File: src/rtl/rx_pkg.sv
`default_nettype none
// ============================================================================
// Package     : rx_pkg
// Description : Shared constants, FSM state type and the FIFO word packer used
//               by the receiver-to-sample-FIFO arbiter.
//               FIFO word layout:
//                 [31:28] channel tag
//                 [27:25] zero
//                 [24]    0 = I word, 1 = Q word
//                 [23:0]  sign-extended sample
// Revision    : 1.0  initial release
// ============================================================================
package rx_pkg;

    localparam int TAG_MSB  = 31;
    localparam int TAG_LSB  = 28;
    localparam int IQ_BIT   = 24;
    localparam int SAMPLE_W = 24;
    localparam int WORD_W   = 32;

    typedef enum logic [1:0] {
        IDLE = 2'd0,
        WR_I = 2'd1,
        WR_Q = 2'd2
    } state_t;

    // Build one tagged FIFO word; every bit not named here stays zero.
    function automatic logic [WORD_W-1:0] pack_word(
        input logic [3:0]          chan,
        input logic                iq,
        input logic [SAMPLE_W-1:0] sample
    );
        logic [WORD_W-1:0] w;
        w                  = '0;
        w[TAG_MSB:TAG_LSB] = chan;
        w[IQ_BIT]          = iq;
        w[SAMPLE_W-1:0]    = sample;
        return w;
    endfunction

endpackage

`default_nettype wire

File: src/rtl/rr_arbiter.sv
`default_nettype none
// ============================================================================
// Module      : rr_arbiter
// Description : Combinational round-robin selector. Searches the request
//               vector starting one position after i_last_grant (wrapping
//               modulo N) and returns the first requesting index.
// Ports       : i_req         N   request per channel
//               i_last_grant  IW  most recently granted index
//               o_grant_idx   IW  selected index (0 when nothing requests)
//               o_grant_valid 1   at least one request present
// Revision    : 1.0  initial release
// ============================================================================
module rr_arbiter #(
    parameter  int N  = 4,
    localparam int IW = (N > 1) ? $clog2(N) : 1
) (
    input  wire logic [N-1:0]  i_req,
    input  wire logic [IW-1:0] i_last_grant,
    output logic      [IW-1:0] o_grant_idx,
    output logic               o_grant_valid
);

    logic [IW-1:0] w_cand;

    always_comb begin
        o_grant_idx   = '0;
        o_grant_valid = 1'b0;
        w_cand        = '0;
        // Offset 1..N so the last granted channel is considered last.
        for (int k = 1; k <= N; k++) begin
            w_cand = IW'((int'(i_last_grant) + k) % N);
            if (!o_grant_valid && i_req[w_cand]) begin
                o_grant_idx   = w_cand;
                o_grant_valid = 1'b1;
            end
        end
    end

endmodule

`default_nettype wire

File: src/rtl/rx_fifo_arbiter.sv
`default_nettype none
// ============================================================================
// Module      : rx_fifo_arbiter
// Description : Shares the single sample-FIFO write port among NUM_RX receiver
//               channels. Each channel owns a one-pair buffer slot; pending
//               slots are served round-robin and each pair is emitted as two
//               tagged words, I then Q, never interleaved with another channel.
// Ports       : clk              sample clock
//               reset            synchronous, active-high
//               i_rx_enable      per-channel enable (already in clk domain)
//               i_rx_strobe      per-channel 1-cycle sample-valid pulse
//               i_rx_i / i_rx_q  packed samples, channel n at [n*DW +: DW]
//               i_fifo_full      FIFO almost-full (>= 2 words headroom left)
//               o_fifo_write     registered write strobe, 1 cycle per word
//               o_fifo_writedata tagged sample word
//               o_overflow_count saturating count of dropped pairs
//               i_overflow_clear zeroes the overflow count
//               o_busy           FSM active or any slot pending
// Revision    : 1.0  initial release
// ============================================================================
module rx_fifo_arbiter
    import rx_pkg::*;
#(
    parameter int NUM_RX = 4,
    parameter int DW     = 24,
    parameter int OVF_W  = 16
) (
    input  wire logic                 clk,
    input  wire logic                 reset,
    input  wire logic [NUM_RX-1:0]    i_rx_enable,
    input  wire logic [NUM_RX-1:0]    i_rx_strobe,
    input  wire logic [NUM_RX*DW-1:0] i_rx_i,
    input  wire logic [NUM_RX*DW-1:0] i_rx_q,
    input  wire logic                 i_fifo_full,
    output logic                      o_fifo_write,
    output logic [WORD_W-1:0]         o_fifo_writedata,
    output logic [OVF_W-1:0]          o_overflow_count,
    input  wire logic                 i_overflow_clear,
    output logic                      o_busy
);

    localparam int            c_IW         = (NUM_RX > 1) ? $clog2(NUM_RX) : 1;
    localparam logic [c_IW-1:0] c_LAST_RESET = c_IW'(NUM_RX - 1);

    state_t                r_state;
    state_t                w_state_nxt;
    // Holds the channel being served and, once back in IDLE, the last one
    // granted; reset to NUM_RX-1 so channel 0 wins the first arbitration.
    logic [c_IW-1:0]       r_grant;
    logic [c_IW-1:0]       w_arb_idx;
    logic                  w_arb_valid;
    logic                  w_grant_load;
    logic                  w_q_issue;

    logic [NUM_RX-1:0]     r_pending;
    logic [NUM_RX-1:0]     w_pending_nxt;
    logic [NUM_RX-1:0]     w_req;
    logic [NUM_RX-1:0]     w_stb_ok;
    logic [NUM_RX-1:0]     w_q_done;
    logic [NUM_RX-1:0]     w_granted;
    logic [NUM_RX-1:0]     w_capture;
    logic [NUM_RX-1:0]     w_drop;
    logic [DW-1:0]         r_slot_i [NUM_RX];
    logic [DW-1:0]         r_slot_q [NUM_RX];

    logic                  r_fifo_write;
    logic                  w_write_nxt;
    logic [WORD_W-1:0]     r_fifo_writedata;
    logic [WORD_W-1:0]     w_data_nxt;

    logic [OVF_W-1:0]      r_ovf;
    logic [OVF_W-1:0]      w_ovf_nxt;
    logic [OVF_W-1:0]      w_ovf_base;
    logic [OVF_W+3:0]      w_ovf_sum;
    logic [3:0]            w_drop_cnt;

    function automatic logic [SAMPLE_W-1:0] sext(input logic [DW-1:0] s);
        logic [SAMPLE_W-1:0] r;
        r         = {SAMPLE_W{s[DW-1]}};
        r[DW-1:0] = s;
        return r;
    endfunction

    assign w_req = r_pending & i_rx_enable;

    rr_arbiter #(
        .N (NUM_RX)
    ) u_rr (
        .i_req         (w_req),
        .i_last_grant  (r_grant),
        .o_grant_idx   (w_arb_idx),
        .o_grant_valid (w_arb_valid)
    );

    // ------------------------------------------------------------------
    // FSM next state and output word
    // ------------------------------------------------------------------
    always_comb begin
        w_state_nxt  = r_state;
        w_write_nxt  = 1'b0;
        w_data_nxt   = r_fifo_writedata;
        w_grant_load = 1'b0;
        w_q_issue    = 1'b0;
        case (r_state)
            IDLE: begin
                if (w_arb_valid) begin
                    w_grant_load = 1'b1;
                    w_state_nxt  = WR_I;
                end
            end
            WR_I: begin
                if (!i_fifo_full) begin
                    w_write_nxt = 1'b1;
                    w_data_nxt  = pack_word(4'(r_grant), 1'b0, sext(r_slot_i[r_grant]));
                    w_state_nxt = WR_Q;
                end
            end
            WR_Q: begin
                if (!i_fifo_full) begin
                    w_write_nxt = 1'b1;
                    w_data_nxt  = pack_word(4'(r_grant), 1'b1, sext(r_slot_q[r_grant]));
                    w_q_issue   = 1'b1;
                    w_state_nxt = IDLE;
                end
            end
            default: w_state_nxt = IDLE;
        endcase
    end

    // ------------------------------------------------------------------
    // Per-channel slot bookkeeping
    // ------------------------------------------------------------------
    always_comb begin
        w_stb_ok      = '0;
        w_granted     = '0;
        w_q_done      = '0;
        w_capture     = '0;
        w_drop        = '0;
        w_pending_nxt = r_pending;
        for (int n = 0; n < NUM_RX; n++) begin
            w_stb_ok[n]  = i_rx_strobe[n] & i_rx_enable[n];
            w_granted[n] = (r_state != IDLE) && (r_grant == c_IW'(n));
            w_q_done[n]  = w_q_issue && (r_grant == c_IW'(n));
            // A slot whose Q word leaves this cycle is free again, so a
            // coincident strobe refills it rather than counting as a drop.
            w_capture[n] = w_stb_ok[n] & (~r_pending[n] | w_q_done[n]);
            w_drop[n]    = w_stb_ok[n] & r_pending[n] & ~w_q_done[n];
            if (w_capture[n]) begin
                w_pending_nxt[n] = 1'b1;
            end else if (w_q_done[n]) begin
                w_pending_nxt[n] = 1'b0;
            end else if (!i_rx_enable[n] && !w_granted[n]) begin
                // Disabled channels lose their buffered pair, but a pair
                // already granted is always finished so no orphan I appears.
                w_pending_nxt[n] = 1'b0;
            end
        end
    end

    // ------------------------------------------------------------------
    // Saturating overflow counter; clear and new drops combine as 0 + drops
    // ------------------------------------------------------------------
    always_comb begin
        w_drop_cnt = '0;
        for (int n = 0; n < NUM_RX; n++) begin
            w_drop_cnt = w_drop_cnt + {3'b000, w_drop[n]};
        end
        w_ovf_base = i_overflow_clear ? '0 : r_ovf;
        w_ovf_sum  = {4'b0000, w_ovf_base} + {{OVF_W{1'b0}}, w_drop_cnt};
        w_ovf_nxt  = (|w_ovf_sum[OVF_W+3:OVF_W]) ? '1 : w_ovf_sum[OVF_W-1:0];
    end

    // ------------------------------------------------------------------
    // Registers
    // ------------------------------------------------------------------
    always_ff @(posedge clk) begin
        if (reset) begin
            r_state          <= IDLE;
            r_grant          <= c_LAST_RESET;
            r_pending        <= '0;
            r_fifo_write     <= 1'b0;
            r_fifo_writedata <= '0;
            r_ovf            <= '0;
        end else begin
            r_state          <= w_state_nxt;
            r_pending        <= w_pending_nxt;
            r_fifo_write     <= w_write_nxt;
            r_fifo_writedata <= w_data_nxt;
            r_ovf            <= w_ovf_nxt;
            if (w_grant_load) begin
                r_grant <= w_arb_idx;
            end
        end
    end

    // Sample slots are qualified by r_pending, so they need no reset.
    always_ff @(posedge clk) begin
        for (int n = 0; n < NUM_RX; n++) begin
            if (w_capture[n]) begin
                r_slot_i[n] <= i_rx_i[n*DW +: DW];
                r_slot_q[n] <= i_rx_q[n*DW +: DW];
            end
        end
    end

    assign o_fifo_write     = r_fifo_write;
    assign o_fifo_writedata = r_fifo_writedata;
    assign o_overflow_count = r_ovf;
    assign o_busy           = (r_state != IDLE) || (|r_pending);

endmodule

`default_nettype wire

File: config.mk
export PLATFORM = asap7
export DESIGN_NAME = rx_fifo_arbiter
export DESIGN_NICKNAME = d
export VERILOG_FILES = /design/src/rtl/rx_pkg.sv /design/src/rtl/rr_arbiter.sv /design/src/rtl/rx_fifo_arbiter.sv
export SDC_FILE = /design/constraint.sdc
export NUM_CORES = 1
export LEC_CHECK = 0
export BUFFER_PORTS_ARGS = -buffer_cell BUFx2_ASAP7_75t_R
export CORE_MARGIN = 1
export CORE_UTILIZATION = 40
export CORNER = WC
export DETAILED_ROUTE_END_ITERATION = 10
export SLEW_MARGIN = 15
export SYNTH_ARGS = -nofsm -noshare
export SYNTH_HDL_FRONTEND = slang
export SYNTH_SLANG_ARGS = --single-unit
File: constraint.sdc
# times in ps, capacitances in fF
create_clock -name clk -period 1130 [get_ports clk]
set_input_delay 56.5 -clock clk [delete_from_list [all_inputs] [get_ports clk]]
set_output_delay 56.5 -clock clk [all_outputs]
set_load 2 [all_outputs]
==> reports/metrics.csv, run 1 <==
metric,value,unit
status,"complete, no violations",
fmax,1080,MHz
synthArstFlopShare,0,%
maxCapViolations,0,
synth_top_area_share,43.0,%
drt_wl_total,4600,µm
nNetsFinal,2361,
crit_chain,INVx3 -> AND3x1 -> AOI21x1 -> AND3x1 -> FAx1 -> FAx1 -> INVx3 -> MAJx2 -> OR2x6 -> OR4x1 -> OR5x1 -> AOI21x1,
cp_top_family,simple AND/OR/NAND/NOR gates,
ctsLongestPathBuffers,3,
clock_sinks,246,
final_cell_area,234,µm²
initialDrtViolationCount,268,
hold_buffers,348,
drc,0,
postCtsSetupBuffers,0,
p_seq_share,43.0,%
cp.required,1240,ps
syn-mean-instance-area,0.123,µm²
hp-class,primary input to register,
worstMarginPinSlew,277,ps
drtAntennaViolNets,0,
numCtsBuffers,34,
p_comb_share,31.4,%
grt_remaining_overflow,0,
worst_setup_path_end_kind,register,
first_pass_iters,4,
first_global_vias,13100,
worstSetupPathType,register to register,
synth_warnings,1,
switchingPower,183,µW
dr_wl_m3,2260,µm
seq_area_frac_synth,43.0,%
yosys-top-cells-area,"DFFHQNx1, AO21x1, NOR2x1, OA211x2, NAND2x1",
drv_slew,0,
grt_usage,10.5,%
vdd_drop_max,1.03,mV
dr_total_vias,14600,
io_pins,254,
ctsResizeCount,0,
cts-htree-levels,2,
worstPathArrival,1039,ps
yosys.area.top_type,DFFHQNx1,
crit_fanout,14,
slew_headroom,13.3,%
die_x,22.4,µm
fillers,2169,
clk_pin_slew,23,ps
setup_violations,0,
synthCells,1361,
fin_crit_sh,82.2,%
yosysMostFrequentCell,DFFHQNx1,
hold_violations,0,
clock_power_share,25.6,%
rows,75,
power_density,2740,mW/mm²
synth-seq-cells,246,
clkLatencyLatePin,141,ps
power.leakage,2.80,µW
antenna_cells,0,
place.gp.congestion,0.545,
drive_above_1_share,48.6,%
synth_ff_type,DFFHQNx1,
period_needed,929,ps
finClkSkew,10.6,ps
grt_max_degree,82,
cts_tree,done,
cp_slowest_cell,OR5x1,
dpl_cell_area,183,µm²
fin_tns_setup,0,ps
grt_pass1_wl,6740,µm
m4RoutedLength,367,µm
die-area,503,µm²
syn_area,167,µm²
viasPerCell,6.28,
start_util,40.5,%
wire_per_inst,1.98,µm
port_buffers,248,
fp.dieH,22.4,µm
cpPeakStageDelay,167,ps
yosysUniqueCellTypes,32,
netSwitchingFraction,28.5,%
netlist_top_cells_count,"DFFHQNx1, AO21x1, NOR2x1",
m2_length,1800,µm
area_growth_syn_to_layout,40.3,%
cts_root_buffer,BUFx4,
dp_hpwl,2970,µm
coreArea,412,µm²
p_int,456,µW
path_buf_inv,2,
rsz0062_at_grt,no,
critPathLaunchType,register,
finish.utilization,56.8,%
-- cell type report --
type	count	area [µm²]	area share (%)
Clock buffer	53	7.25	3.10
Clock inverter	2	0.146	0.0623
Inverter	161	7.13	3.05
Multi-Input combinational cell	851	80.0	34.2
Sequential cell	246	71.8	30.7
Tap cell	150	4.37	1.87
Tie cell	5	0.219	0.0935
Timing Repair Buffer	855	63.1	27.0
-- power groups by stage --
stage                     Combinational, µW  Sequential [µW]  Clock [µW]
after floorplan                         131              275           0
final                                   201              276         164
after global routing                    213              278         174
after global placement                  155              281           0
after detailed placement                155              281           0
after CTS                               182              276         166
-- kinds of logic (layout without fill, tap and decap cells) --
logic type	Yosys count	count (layout)	synth area share (%)
other cells	1	5	0.0262
flops	246	246	43.0
fa+ha+maj	4	4	0.446
simple gates	473	473	25.0
xor+xnor	10	10	0.962
compound gates	364	364	21.5
buf+inv	263	1071	9.00
-- worst paths after layout --
path / from / to / slack (ps) / cells past startpoint
worst max register to register: r_grant[0]$_SDFFE_PP1P_ / o_overflow_count[10]$_SDFF_PP0_ / 201 / 12
worst max-delay path: r_grant[0]$_SDFFE_PP1P_ / o_overflow_count[10]$_SDFF_PP0_ / 201 / 12
worst min-delay path: i_rx_strobe[2] / o_overflow_count[0]$_SDFF_PP0_ / 16 / 6
worst min register to register: o_fifo_writedata[2]$_SDFFE_PP0P_ / o_fifo_writedata[2]$_SDFFE_PP0P_ / 98 / 2
-- worst register-to-register path, stage delays in order (launching register included) --
cell and delay, ps:
DFFHQNx1 130, INVx3 50, AND3x1 63, AOI21x1 36, AND3x1 39, FAx1 113
FAx1 70, INVx3 26, MAJx2 57, OR2x6 47, OR4x1 63, OR5x1 168
AOI21x1 37
-- layer usage --
metal / vias up / global-route usage, % / share of wire [%]
M1: 6021 / - / -
M2: 7604 / 23.6 / 39
M3: 780 / 21.5 / 49
M4: 180 / 3.16 / 8.0
M5: 0 / 3.01 / 3.7
M6: 0 / 0 / 0
M7: - / 0 / 0
-- registers in the layout (all words and copies together) (netlist names), named ones only --
name	count
r_pending	4
o_fifo_write	1
r_slot_q	96
r_grant	2
r_slot_i	96
o_overflow_count	16
o_fifo_writedata	27
r_state	2
-- cell usage in the layout (no fill, tap or decap), types with 13 or more instances in the layout --
cell and count:
OA211x2 100, BUFx8 30, NAND2x1 131, NOR2x1 206, OR2x2 13, INVx1 157
AND3x1 35, AO21x1 223, AOI21x1 23, DFFHQNx1 244, OR3x1 63, BUFx2 861
-- per-stage QoR --
step / std cells / power [µW] / setup WS (ps) / hold WS, ps
2_1_floorplan: 1365 / 406 / 310 / 60.1
3_3_place_gp: 1675 / 436 / 214 / 94.7
3_5_place_dp: 1675 / 437 / 213 / 95.1
4_1_cts: 2078 / 623 / 205 / -56.5
5_1_grt: 2323 / 665 / 167 / 7.41
6_report: 2323 / 642 / 201 / 16.4
(Power assumes the default switching activity.)
==> inputs of run 2 (changes only) <==
- ABC_AREA: unset -> 1
- clock period: 1130 -> 890 ps (I/O delays scaled with it)
==> run 2 against run 1 <==
Count of clock-buffer cells in the layout rose by 3. Utilization is 2.9 points higher. Synthesized cell count fell by 4.1%. Maximum frequency rose by 18%. Clock power is 28% higher. Hold slack worse by 11 ps. Via count up 6.4%. Die area up 1.0%. Power grew 54%. Critical path depth grew 3.
==> reports/metrics.csv, run 2 <==
metric,value,unit
status,"complete, no violations",
finish.utilization,59.7,%
dpl_cell_area,185,µm²
antenna_cells,0,
worstMarginPinSlew,264,ps
io_pins,254,
drt_wl_total,5000,µm
initialDrtViolationCount,208,
wire_per_inst,2.05,µm
worstSetupPathType,register to register,
yosysMostFrequentCell,AO21x1,
cpPeakStageDelay,135,ps
area_growth_syn_to_layout,46.6,%
fmax,1270,MHz
hold_violations,0,
syn-mean-instance-area,0.129,µm²
nNetsFinal,2473,
crit_top_cell,FAx1,
yosys-top-cells-area,"DFFHQNx1, AO21x1, NAND2x1, OA21x2, OAI21x1",
period_needed,787,ps
cp_top_family,adder cells,
first_global_vias,13000,
fp.dieH,22.5,µm
crit_start,r_state[1]$_SDFFE_PP0P_,
grt_usage,10.6,%
clk_pin_slew,24,ps
cts_root_buffer,BUFx4,
grt_max_degree,76,
path_buf_inv,4,
synth_ff_type,DFFHQNx1,
fin_tns_setup,0,ps
power.leakage,2.97,µW
first_pass_iters,4,
place.gp.congestion,0.561,
start_util,40.7,%
hp-class,primary input to register,
seq_area_frac_synth,42.5,%
synth-seq-cells,246,
power_density,4000,mW/mm²
drc,0,
worstHoldStart,i_rx_q[64],
rsz0062_at_grt,no,
dr_total_vias,15500,
synth_top_area_share,42.5,%
rows,75,
finClkSkew,15.1,ps
numCtsBuffers,31,
drive_above_1_share,55.2,%
die_x,22.5,µm
critPathLaunchType,register,
viasPerCell,6.36,
setup_violations,0,
ctsLongestPathBuffers,3,
yosys.area.top_type,DFFHQNx1,
worst_setup_path_end_kind,register,
grt_pass1_wl,6850,µm
crit_fanout,5,
netlist_top_cells_count,"AO21x1, DFFHQNx1, NAND2x1",
coreArea,414,µm²
syn_area,169,µm²
synth_warnings,1,
drv_slew,0,
worstPathArrival,921,ps
crit_chain,INVx2 -> NAND2x2 -> NOR2x2 -> AO21x1 -> INVx1 -> AND3x1 -> FAx1 -> FAx1 -> INVx1 -> FAx1 -> AND4x1 -> NAND3x1 -> XOR2x2 -> AOI21x1 -> BUFx2,
dp_hpwl,3190,µm
clock_sinks,246,
grt_remaining_overflow,0,
final_common_cell,BUFx2,
port_buffers,248,
yosysUniqueCellTypes,32,
final_cell_area,247,µm²
die-area,508,µm²
vdd_drop_max,1.69,mV
synthCells,1305,
cts_tree,done,
fin_crit_sh,88.4,%
timing.rr.start,r_state[1]$_SDFFE_PP0P_,
drtAntennaViolNets,0,
postCtsSetupBuffers,0,
final_cell_mix,"BUFx2, AO21x1, DFFHQNx1",
clkLatencyLatePin,157,ps
synthArstFlopShare,0,%
slew_headroom,17.6,%
cts-htree-levels,1,
maxCapViolations,0,
fillers,2130,
cp.required,1024,ps
cp_slowest_cell,FAx1,
fin_total_pwr,989,µW
[run 2: changes by cell type after synthesis, sizes merged, moves of 60 or more]
| cell | previous run | this run |
|---|---|---|
| AO21 | 224 | 324 |
| INV | 161 | 80 |
| NOR2 | 206 | 79 |
| OA21 | 10 | 108 |
| OA211 | 100 | 0 |
| OAI21 | 2 | 62 |
| OR3 | 63 | 1 |
[run 2: per-layer routing]
metal	routed length (µm)	share of wire, %	GRT usage [%]
M7	0	0	0
M6	0	0	0
M5	176	3.5	2.17
M4	450	9.0	3.25
M3	2450	49	21.2
M2	1920	38	25.0
[run 2: area by class of cell]
type / count / area (µm²) / area share, %
inverters: 80 / 3.65 / 1.47
clock buffers: 56 / 7.42 / 3.00
well taps: 150 / 4.37 / 1.77
tie cells: 5 / 0.219 / 0.0884
repair buffers: 1017 / 74.9 / 30.3
multi-input cells: 885 / 84.9 / 34.3
clock inverters: 1 / 0.117 / 0.0472
flip-flops and latches: 246 / 71.8 / 29.0
[run 2: worst paths after layout]
check                                           to  slack (ps)  cells past startpoint
setup reg to reg   o_overflow_count[14]$_SDFF_PP0_         103                     15
setup / recovery   o_overflow_count[14]$_SDFF_PP0_         103                     15
hold reg to reg   o_fifo_writedata[2]$_SDFFE_PP0P_          99                      2
hold / removal           r_slot_q[2][16]$_DFFE_PP_           6                      5
[run 2: what timing repair did]
| item | 4_1_cts | 5_1_grt |
|---|---|---|
| gates resized for setup | 0 | 0 |
| hold endpoints to repair | 209 | 171 |
| hold buffers | 342 | 407 |
[run 2: through the flow]
stage | setup slack, ps | instances | hold slack, ps
after floorplan | 160 | 1309 | 55.2
after global placement | 131 | 1632 | 74.8
after detailed placement | 122 | 1632 | 75.6
after CTS | 120 | 2031 | -81.4
after global routing | 56.4 | 2440 | -4.45
final | 103 | 2440 | 5.83
[run 2: power by group]
group / switching, µW / internal, µW
Clock: 93.5 / 117
Combinational: 187 / 221
Sequential: 38.5 / 330
[run 2: tightest hold or removal path, stage by stage]
cell    delay [ps]
BUFx2           23
BUFx2           27
BUFx2           27
OA21x2          34
BUFx2           26
[run 2: logic make-up (layout without fill, tap and decap cells)]
kind of cell	Yosys count	in the layout	synth area share [%]
xor gates and xnor gates	11	11	1.05
and+or+nand+nor	325	325	17.6
AOI/OAI and AO/OA	546	546	31.3
buffers and inverters	173	1154	7.14
adders and majority gates	3	3	0.363
other	1	5	0.0259
DFF	246	246	42.5
